File: src/rtl/lfsr_share_arbiter_pkg.sv
// Shared definitions for the LFSR share arbiter: FSM state encoding,
// requester count limit, default reseed value and a pointer-width helper.
package lfsr_share_arbiter_pkg;

  // Arbiter FSM states. IDLE is the only state that samples requests.
  typedef enum logic [2:0] {
    ST_IDLE   = 3'd0,
    ST_GRANT  = 3'd1,
    ST_STEP   = 3'd2,
    ST_SETTLE = 3'd3,
    ST_RESEED = 3'd4
  } arb_state_t;

  // Largest supported number of requesters.
  localparam int N_REQ_MAX = 8;

  // Default random word width and reseed value.
  // The reseed value must be non-zero so the LFSR leaves lockup.
  localparam int DEFAULT_WIDTH = 7;
  localparam logic [DEFAULT_WIDTH-1:0] DEFAULT_SEED = 7'h01;

  // Width of a round-robin pointer able to address n requesters.
  function automatic int ptrWidth(input int n);
    return (n <= 2) ? 1 : $clog2(n);
  endfunction

endpackage

File: src/rtl/lfsr_share_arbiter_rr_pick.sv
// Combinational round-robin winner select. Searches upward from the
// pointer with wrap-around and returns the first requesting index.
module rr_pick
  import lfsr_share_arbiter_pkg::*;
#(
  parameter int N_REQ = 4,
  parameter int PTR_W = 2
) (
  input  logic [N_REQ-1:0] i_req,
  input  logic [PTR_W-1:0] i_rrPtr,
  output logic [N_REQ-1:0] o_winner,
  output logic [PTR_W-1:0] o_winnerIdx,
  output logic             o_anyReq
);

  logic             w_hiHit;
  logic [PTR_W-1:0] w_hiIdx;
  logic             w_loHit;
  logic [PTR_W-1:0] w_loIdx;

  // Lowest request at or above the pointer wins; otherwise the lowest
  // request below it (the wrapped part of the search).
  always_comb begin
    w_hiHit     = 1'b0;
    w_hiIdx     = '0;
    w_loHit     = 1'b0;
    w_loIdx     = '0;
    o_winner    = '0;
    o_winnerIdx = '0;
    o_anyReq    = 1'b0;
    for (int j = N_REQ - 1; j >= 0; j--) begin
      if (i_req[j]) begin
        if (j >= int'(i_rrPtr)) begin
          w_hiHit = 1'b1;
          w_hiIdx = PTR_W'(j);
        end else begin
          w_loHit = 1'b1;
          w_loIdx = PTR_W'(j);
        end
      end
    end
    o_anyReq    = w_hiHit | w_loHit;
    o_winnerIdx = w_hiHit ? w_hiIdx : w_loIdx;
    if (o_anyReq) begin
      o_winner[o_winnerIdx] = 1'b1;
    end
  end

endmodule

File: src/rtl/lfsr_share_arbiter.sv
// Shares one external LFSR among N_REQ requesters. Each grant hands the
// current LFSR word to one requester, then steps the LFSR and waits one
// cycle so the next capture always sees a fresh state. A zero LFSR state
// (lockup) is repaired by pulsing seed_load before any further grant.
module lfsr_share_arbiter
  import lfsr_share_arbiter_pkg::*;
#(
  parameter int               WIDTH = DEFAULT_WIDTH,
  parameter int               N_REQ = 4,
  parameter logic [WIDTH-1:0] SEED  = DEFAULT_SEED
) (
  input  logic             ADC_CLK_10,
  input  logic             reset_n,
  input  logic [N_REQ-1:0] req,
  input  logic [WIDTH-1:0] rnd_in,
  output logic [N_REQ-1:0] gnt,
  output logic             valid,
  output logic [WIDTH-1:0] rnd_out,
  output logic             lfsr_step,
  output logic             seed_load,
  output logic [WIDTH-1:0] seed_val
);

  localparam int PTR_W = ptrWidth(N_REQ);

  if (N_REQ < 2 || N_REQ > N_REQ_MAX) begin : gBadNReq
    $error("lfsr_share_arbiter: N_REQ out of range");
  end

  arb_state_t       r_state;
  arb_state_t       w_stateNext;
  logic [PTR_W-1:0] r_rrPtr;
  logic [PTR_W-1:0] w_rrPtrNext;
  logic [N_REQ-1:0] r_gnt;
  logic             r_valid;
  logic [WIDTH-1:0] r_rndOut;
  logic             r_lfsrStep;
  logic             r_seedLoad;

  logic [N_REQ-1:0] w_winner;
  logic [PTR_W-1:0] w_winnerIdx;
  logic             w_anyReq;
  logic             w_grantFire;
  logic             w_reseedFire;
  logic             w_stepFire;

  rr_pick #(
    .N_REQ (N_REQ),
    .PTR_W (PTR_W)
  ) u_rrPick (
    .i_req       (req),
    .i_rrPtr     (r_rrPtr),
    .o_winner    (w_winner),
    .o_winnerIdx (w_winnerIdx),
    .o_anyReq    (w_anyReq)
  );

  // Pointer moves just past the winner so it gets lowest priority next time.
  always_comb begin
    w_rrPtrNext = r_rrPtr;
    if (w_grantFire) begin
      if (w_winnerIdx == PTR_W'(N_REQ - 1)) begin
        w_rrPtrNext = '0;
      end else begin
        w_rrPtrNext = w_winnerIdx + 1'b1;
      end
    end
  end

  // Next-state logic; lockup repair in IDLE outranks pending requests.
  always_comb begin
    w_stateNext  = r_state;
    w_grantFire  = 1'b0;
    w_reseedFire = 1'b0;
    w_stepFire   = 1'b0;
    case (r_state)
      ST_IDLE: begin
        if (rnd_in == '0) begin
          w_stateNext  = ST_RESEED;
          w_reseedFire = 1'b1;
        end else if (w_anyReq) begin
          w_stateNext = ST_GRANT;
          w_grantFire = 1'b1;
        end
      end
      ST_GRANT: begin
        w_stateNext = ST_STEP;
        w_stepFire  = 1'b1;
      end
      ST_STEP:   w_stateNext = ST_SETTLE;
      ST_SETTLE: w_stateNext = ST_IDLE;
      ST_RESEED: w_stateNext = ST_SETTLE;
      default:   w_stateNext = ST_IDLE;
    endcase
  end

  // State register.
  always_ff @(posedge ADC_CLK_10 or negedge reset_n) begin
    if (!reset_n) begin
      r_state <= ST_IDLE;
    end else begin
      r_state <= w_stateNext;
    end
  end

  // Round-robin pointer register.
  always_ff @(posedge ADC_CLK_10 or negedge reset_n) begin
    if (!reset_n) begin
      r_rrPtr <= '0;
    end else begin
      r_rrPtr <= w_rrPtrNext;
    end
  end

  // Grant outputs: one-hot grant and valid are high only in GRANT.
  always_ff @(posedge ADC_CLK_10 or negedge reset_n) begin
    if (!reset_n) begin
      r_gnt   <= '0;
      r_valid <= 1'b0;
    end else begin
      r_gnt   <= w_grantFire ? w_winner : '0;
      r_valid <= w_grantFire;
    end
  end

  // Captured word is held between grants so it stays readable afterwards.
  always_ff @(posedge ADC_CLK_10 or negedge reset_n) begin
    if (!reset_n) begin
      r_rndOut <= '0;
    end else if (w_grantFire) begin
      r_rndOut <= rnd_in;
    end
  end

  // LFSR control pulses: step in STEP, seed load in RESEED, one cycle each.
  always_ff @(posedge ADC_CLK_10 or negedge reset_n) begin
    if (!reset_n) begin
      r_lfsrStep <= 1'b0;
      r_seedLoad <= 1'b0;
    end else begin
      r_lfsrStep <= w_stepFire;
      r_seedLoad <= w_reseedFire;
    end
  end

  assign gnt       = r_gnt;
  assign valid     = r_valid;
  assign rnd_out   = r_rndOut;
  assign lfsr_step = r_lfsrStep;
  assign seed_load = r_seedLoad;
  assign seed_val  = SEED;

endmodule

File: config.mk
export PLATFORM = asap7
export DESIGN_NAME = lfsr_share_arbiter
export DESIGN_NICKNAME = d
export VERILOG_FILES = /design/src/rtl/lfsr_share_arbiter_pkg.sv /design/src/rtl/lfsr_share_arbiter_rr_pick.sv /design/src/rtl/lfsr_share_arbiter.sv
export SDC_FILE = /design/constraint.sdc
export NUM_CORES = 1
export LEC_CHECK = 0
export BUFFER_PORTS_ARGS = -buffer_cell BUFx2_ASAP7_75t_R
export CORE_MARGIN = 1.5
export CORE_UTILIZATION = 36
export CORNER = BC
export DETAILED_ROUTE_END_ITERATION = 16
export PLACE_DENSITY = 0.69
export REMOVE_ABC_BUFFERS = 1
export SLEW_MARGIN = 25
export SYNTH_ARGS = -nofsm -noshare
export SYNTH_HDL_FRONTEND = slang
export SYNTH_SLANG_ARGS = --single-unit
File: constraint.sdc
# times in ps, capacitances in fF
create_clock -name ADC_CLK_10 -period 335 [get_ports ADC_CLK_10]
set_clock_uncertainty 5 [all_clocks]
set_input_delay 33.5 -clock ADC_CLK_10 [delete_from_list [all_inputs] [get_ports ADC_CLK_10]]
set_output_delay 33.5 -clock ADC_CLK_10 [all_outputs]
set_load 2 [all_outputs]
* Yosys cells after proc, flatten, opt, wreduce, memory -nomap -nowiden
Cells that the tools add are included.
** Storage, ports and cells
- Output and inout bits :: 21
- Logic and storage cells :: 64
- Bits of input ports :: 13
- Flip-flop bits (word level) :: 19
** Operators by class
- Bitwise gates (word level) :: 1
- Add/subtract/negate cells :: 1
- $lt $le $gt $ge :: 5
- Eq/ne operators :: 5
- Reductions and logical operators :: 4
- Muxes and demuxes :: 41
** Operators by type and width (count)
- $mux 2 :: 15
- $mux 1 :: 20
- $pmux 3 s3 :: 1
- $mux 4 :: 2
- $logic_not 7->1 :: 1
- $mux 3 :: 2
- $ge 1x2->1 const A :: 2
- $eq 3x1->1 const B :: 1
- $eq 3x2->1 const B :: 1
- $eq 3x3->1 const B :: 1
- $logic_not 3->1 :: 1
- $lt 2x3->1 const B :: 1
- $ne 3x2->1 const B :: 1
- $add 2x1->2 const B :: 1
- $demux 1 s2 :: 1
- $eq 2x2->1 const B :: 1
- $ge 2x1->1 const B :: 1
- $ge 2x2->1 const A :: 1
- $reduce_or 2->1 :: 1
- $logic_and 1x1->1 :: 1
- $or 1x1->1 :: 1

* Depth between registers and ports, before layout
- Depth after elaboration :: 14
- Mapped depth :: 6
- Mapped depth without buffers :: 6

* Modules after synthesis
A second synthesis with hierarchy kept.
** Unflattened totals
- Cell total of the unflattened synthesis :: 109
- Area, all modules :: 15.586 um^2
** Modules (own cells, without submodules)
- lfsr_share_arbiter :: area an instance 12.233 um^2, times used 1, cells each 79, sequential area each 7.203 um^2
- rr_pick :: area an instance 3.353 um^2, times used 1, cells each 30, sequential area each 0.000 um^2

* Least setup slack after synthesis
OpenSTA, ideal clock, no wires.
- Path type :: input to register
- Start point :: input rnd_in[6]
- End point :: register r_rrPtr[1]
- Data arrival time :: 156.6 ps
- Required time :: 314.7 ps
- Library setup time :: 15.3 ps
- Buffers on the path :: 1
- Cell stages on the path :: 6
- Path slack :: 158.1 ps
- Cells stage by stage :: OR4x1 OR4x2 NAND2x2 BUFx6f NOR2x1 AOI221x1
** On the way
- Cells in the longest elaborated chain, start to end :: 3
** RTL lines
- from (decl) :: RTL line lfsr_share_arbiter.sv:15 : input logic [WIDTH-1:0] rnd_in,
- $logic_not 7->1 :: RTL line lfsr_share_arbiter.sv:78 : if (rnd_in == '0) begin
- $mux 1 :: RTL line lfsr_share_arbiter.sv:78
- $mux 1 :: RTL line lfsr_share_arbiter.sv:76 : case (r_state)
- to (signal assigned) :: RTL line lfsr_share_arbiter.sv:111 : r_rrPtr <= w_rrPtrNext;
- to (decl) :: RTL line lfsr_share_arbiter.sv:32 : logic [PTR_W-1:0] r_rrPtr;
Every way passes these cells.
A chain may end at the register's enable or synchronous reset.

* Worst setup path in the final report
- Start point :: register r_rrPtr[1]
- End point :: register r_gnt[0] (netlist: gnt[0])
** On the way
- Cells in the longest elaborated chain, start to end :: 14
- Elaborated cells on any way between the ends :: 39
- Those cells by class :: order compare (5); mux (32); bitwise (1); reduce/logical (1)
** RTL lines
- $ge 2x2->1 :: RTL line lfsr_share_arbiter_rr_pick.sv:33 : if (j >= int'(i_rrPtr)) begin
- $mux 2 or $mux 1 (tied branches) :: RTL line lfsr_share_arbiter_rr_pick.sv:33
- $mux 2 or $mux 1 (tied branches) :: RTL line lfsr_share_arbiter_rr_pick.sv:32 : if (i_req[j]) begin
- $mux 2 or $mux 1 (tied branches) :: RTL line lfsr_share_arbiter_rr_pick.sv:33
- $mux 2 or $mux 1 (tied branches) :: RTL line lfsr_share_arbiter_rr_pick.sv:32
- $mux 2 or $mux 1 (tied branches) :: RTL line lfsr_share_arbiter_rr_pick.sv:33
- $mux 2 or $mux 1 (tied branches) :: RTL line lfsr_share_arbiter_rr_pick.sv:32
- $mux 2 :: RTL line lfsr_share_arbiter_rr_pick.sv:43 : o_winnerIdx = w_hiHit ? w_hiIdx : w_loIdx;
- $lt 2x3->1 (implied by the code) or $ge 2x1->1 (tied branches) :: RTL line lfsr_share_arbiter_rr_pick.sv:45 : o_winner[o_winnerIdx] = 1'b1;
- $logic_and 1x1->1 (implied by the code) :: RTL line lfsr_share_arbiter_rr_pick.sv:45
- $mux 1 (implied by the code) :: RTL line lfsr_share_arbiter_rr_pick.sv:45
- $demux 1 s2 :: RTL line lfsr_share_arbiter_rr_pick.sv:45
- $mux 4 :: RTL line lfsr_share_arbiter_rr_pick.sv:44 : if (o_anyReq) begin
- $mux 4 * :: RTL line lfsr_share_arbiter.sv:121 : r_gnt <= w_grantFire ? w_winner : '0;
- to (signal assigned) :: RTL line lfsr_share_arbiter.sv:121
- to (decl) :: RTL line lfsr_share_arbiter.sv:34 : logic [N_REQ-1:0] r_gnt;
Every way passes the cells marked *; elsewhere a longest branch is shown, timed or not.

==> results_dict.tcl <==
set metrics [dict create \
    power_frac_seq_pct 38.5 \
    htreeDepth 1 \
    hpwl_um 209 \
    synthesis.area_sq_um 13.9 \
    drv_slew 0 \
    finalInstanceArea_sq_um 17.9 \
    relSlewSlack_pct 80.4 \
    reg2reg_depth 4 \
    num_rows 22 \
    setup_viol 0 \
    regArea_sq_um 7.20 \
    synth-seq-area-share_pct 52.0 \
    cp_data_arrival_time_ps 205 \
    vias 960 \
    initial_core_util_pct 37.9 \
    clk_path_buf_depth 2 \
    overflow 0 \
    post_drt_via_cell_ratio 5.05 \
    worst_slew_pin_slew_ps 62.6 \
    end_kind "flip-flop" \
    fp.dieH_um 9.20 \
    rsz0062_at_grt "false" \
    syn_to_final_growth_pct 28.9 \
    grt_pass1_vias 922 \
    clkTransAtPathRegs_ps 25 \
    fillers 190 \
    regToRegStartpoint "r_rrPtr[1]" \
    hold_end "rnd_out[1]" \
    syn_avg_cell_area_sq_um 0.139 \
    hold_start "rnd_in[1]" \
    drive_gt1_share_pct 32.9 \
    p_leak_nw 7.61 \
    antenna_cells 0 \
    hold_path_depth 2 \
    multi_input_area_sq_um 4.75 \
    max_freq_ghz 5.33 \
    yosys_register_bits 19 \
    finalCritPeriodShare_pct 56.0 \
    nets 160 \
    numCtsBuffers 3 \
    yosysWarnings 1 \
    p_clk_share_pct 15.2 \
    final.min_clock_period_ps 188 \
    hold_path_class "primary input to flip-flop" \
    swShare_pct 36.7 \
    grt_use_total_pct 3.78 \
    io_pins 34 \
    critical_path_class "flip-flop to flip-flop" \
    power_density_nw_per_um2 21900 \
    coreArea_sq_um 36.6 \
    wirelength_um 258 \
    startpoint_type "flip-flop" \
    fin_util_pct 48.8 \
    rr_endpoint "gnt[0]" \
    gp_congestion 0.513 \
    post-cts-setup-buffers 0 \
    dieArea_sq_um 84.7 \
    intPower_uw 248 \
    status "complete, no violations" \
    grt_pass1_wl_um 427 \
    clk_latency_ps 34 \
    firstDrtPassIters 2 \
    die_x_um 9.20 \
    cts_tree "done" \
    netlist_instances 100 \
    drtAntennaViolNets 0 \
    drt_iter0_drc 35 \
    maxCapViolCount 0 \
    root_buffer "BUFx2" \
    yosysUniqueCellTypes 26 \
    tns_ps 0 \
    io_buffers 26 \
    r2r_slack_ps 147 \
    finalHoldViolations 0 \
    drc 0 \
    ir_worst_vdd_mv 4.23 \
    wl_per_cell_um 1.36 \
    worst_ep_required_time_ps 352 \
    cp_max_fo 7 \
    dpl_cell_area_sq_um 17.3 \
    grt_max_degree 20 \
    combPwrFrac_pct 46.3 \
    cts.sinks 19 \
    p_switching_uw 143 \
]
critical path, stage by stage, from the launching register on:
cell	delay, ps
DFFASRHQNx1	64
OR3x4	42
OA211x2	33
OR3x1	24
INVx1	7
registers in the layout, summed over array words and instances (netlist names):
register and cells:
r_rrPtr 2, gnt 4, rnd_out 7, lfsr_step 1, seed_load 1, valid 1
r_state 3
how the worst max path moves through the flow:
stage	slack (ps)	from	cells after the start	to
global route	142	r_state[1]	5	r_rrPtr[1]
floorplan	156	rnd_in[6]	6	r_rrPtr[0]
CTS	148	r_rrPtr[1]	4	gnt[0]
detailed placement	135	rnd_in[6]	7	r_rrPtr[0]
global placement	139	rnd_in[6]	7	r_rrPtr[0]
finish	147	r_rrPtr[1]	4	gnt[0]
cell families (layout without fill, tap and decap cells):
| kind of cell | after synthesis | after routing | share of synthesized area, % |
|---|---|---|---|
| buffers and inverters | 32 | 54 | 13.1 |
| and+or+nand+nor | 25 | 25 | 17.5 |
| AOI/OAI and AO/OA | 20 | 20 | 14.5 |
| DFF | 19 | 19 | 52.0 |
| other | 2 | 26 | 0.632 |
| xor gates and xnor gates | 2 | 2 | 2.32 |
repair_timing:
action | in CTS | in global routing
resized for setup | 0 | 0
hold buffers | 1 | 0
hold endpoints to repair | 10 | 0
power groups by stage:
stage          Sequential, mW  Combinational [mW]  Clock (mW)
3_5_place_dp            0.153               0.182           0
4_1_cts                 0.151               0.183      0.0595
2_1_floorplan           0.150               0.138           0
6_report                0.151               0.181      0.0593
3_3_place_gp            0.153               0.180           0
5_1_grt                 0.153               0.191      0.0615
layout make-up:
type / instances / area share, %
sequential: 19 / 40.3
multi-input combinational: 47 / 26.6
timing repair buffer: 27 / 11.0
tap: 44 / 7.18
tie: 26 / 6.37
inverter: 23 / 5.96
clock buffer: 4 / 2.53
through the flow:
step / power, mW / hold slack, ps / cells / setup WS, ps
floorplan: 0.288 / 11.6 / 115 / 156
global placement: 0.333 / 36.7 / 185 / 139
detailed placement: 0.335 / 37.5 / 185 / 135
CTS: 0.393 / 6.95 / 190 / 148
global route: 0.406 / 6.40 / 190 / 142
finish: 0.391 / 7.83 / 190 / 147
layout by cell type (no fill, tap or decap), drive strengths merged:
cell,netlist,layout
OA21,4,4
OR3,2,2
TIEHI,1,20
OA211,2,2
BUF,9,31
NAND2,5,5
AND4,3,3
TIELO,1,6
NOR2,1,1
XOR2,2,2
AND3,8,8
INV,23,23
DFFASRHQN,19,19
AOI221,1,1
OR4,3,3
OAI21,1,1
AND2,3,3
AO21,12,12
Yosys cell counts, drive strengths merged:
| cell type | count | area share, % |
|---|---|---|
| AND2 | 3 | 1.9 |
| AND3 | 8 | 5.2 |
| AND4 | 3 | 2.3 |
| AO21 | 12 | 7.6 |
| AOI221 | 1 | 1.5 |
| BUF | 9 | 5.4 |
| DFFASRHQN | 19 | 52 |
| INV | 23 | 7.7 |
| NAND2 | 5 | 3.6 |
| NOR2 | 1 | 0.63 |
| OA21 | 4 | 2.9 |
| OA211 | 2 | 1.7 |
| OAI21 | 1 | 0.84 |
| OR3 | 2 | 1.6 |
| OR4 | 3 | 2.3 |
| TIEHI | 1 | 0.32 |
| TIELO | 1 | 0.32 |
| XOR2 | 2 | 2.3 |
per-layer routing:
metal	routed length (um)	GRT usage, %	up-vias
M1	-	-	377
M2	96	7.47	502
M3	116	7.13	67
M4	33	2.27	14
M5	11	1.76	0
M6	0	0	0
M7	0	0	-
(Power assumes the default switching activity.)
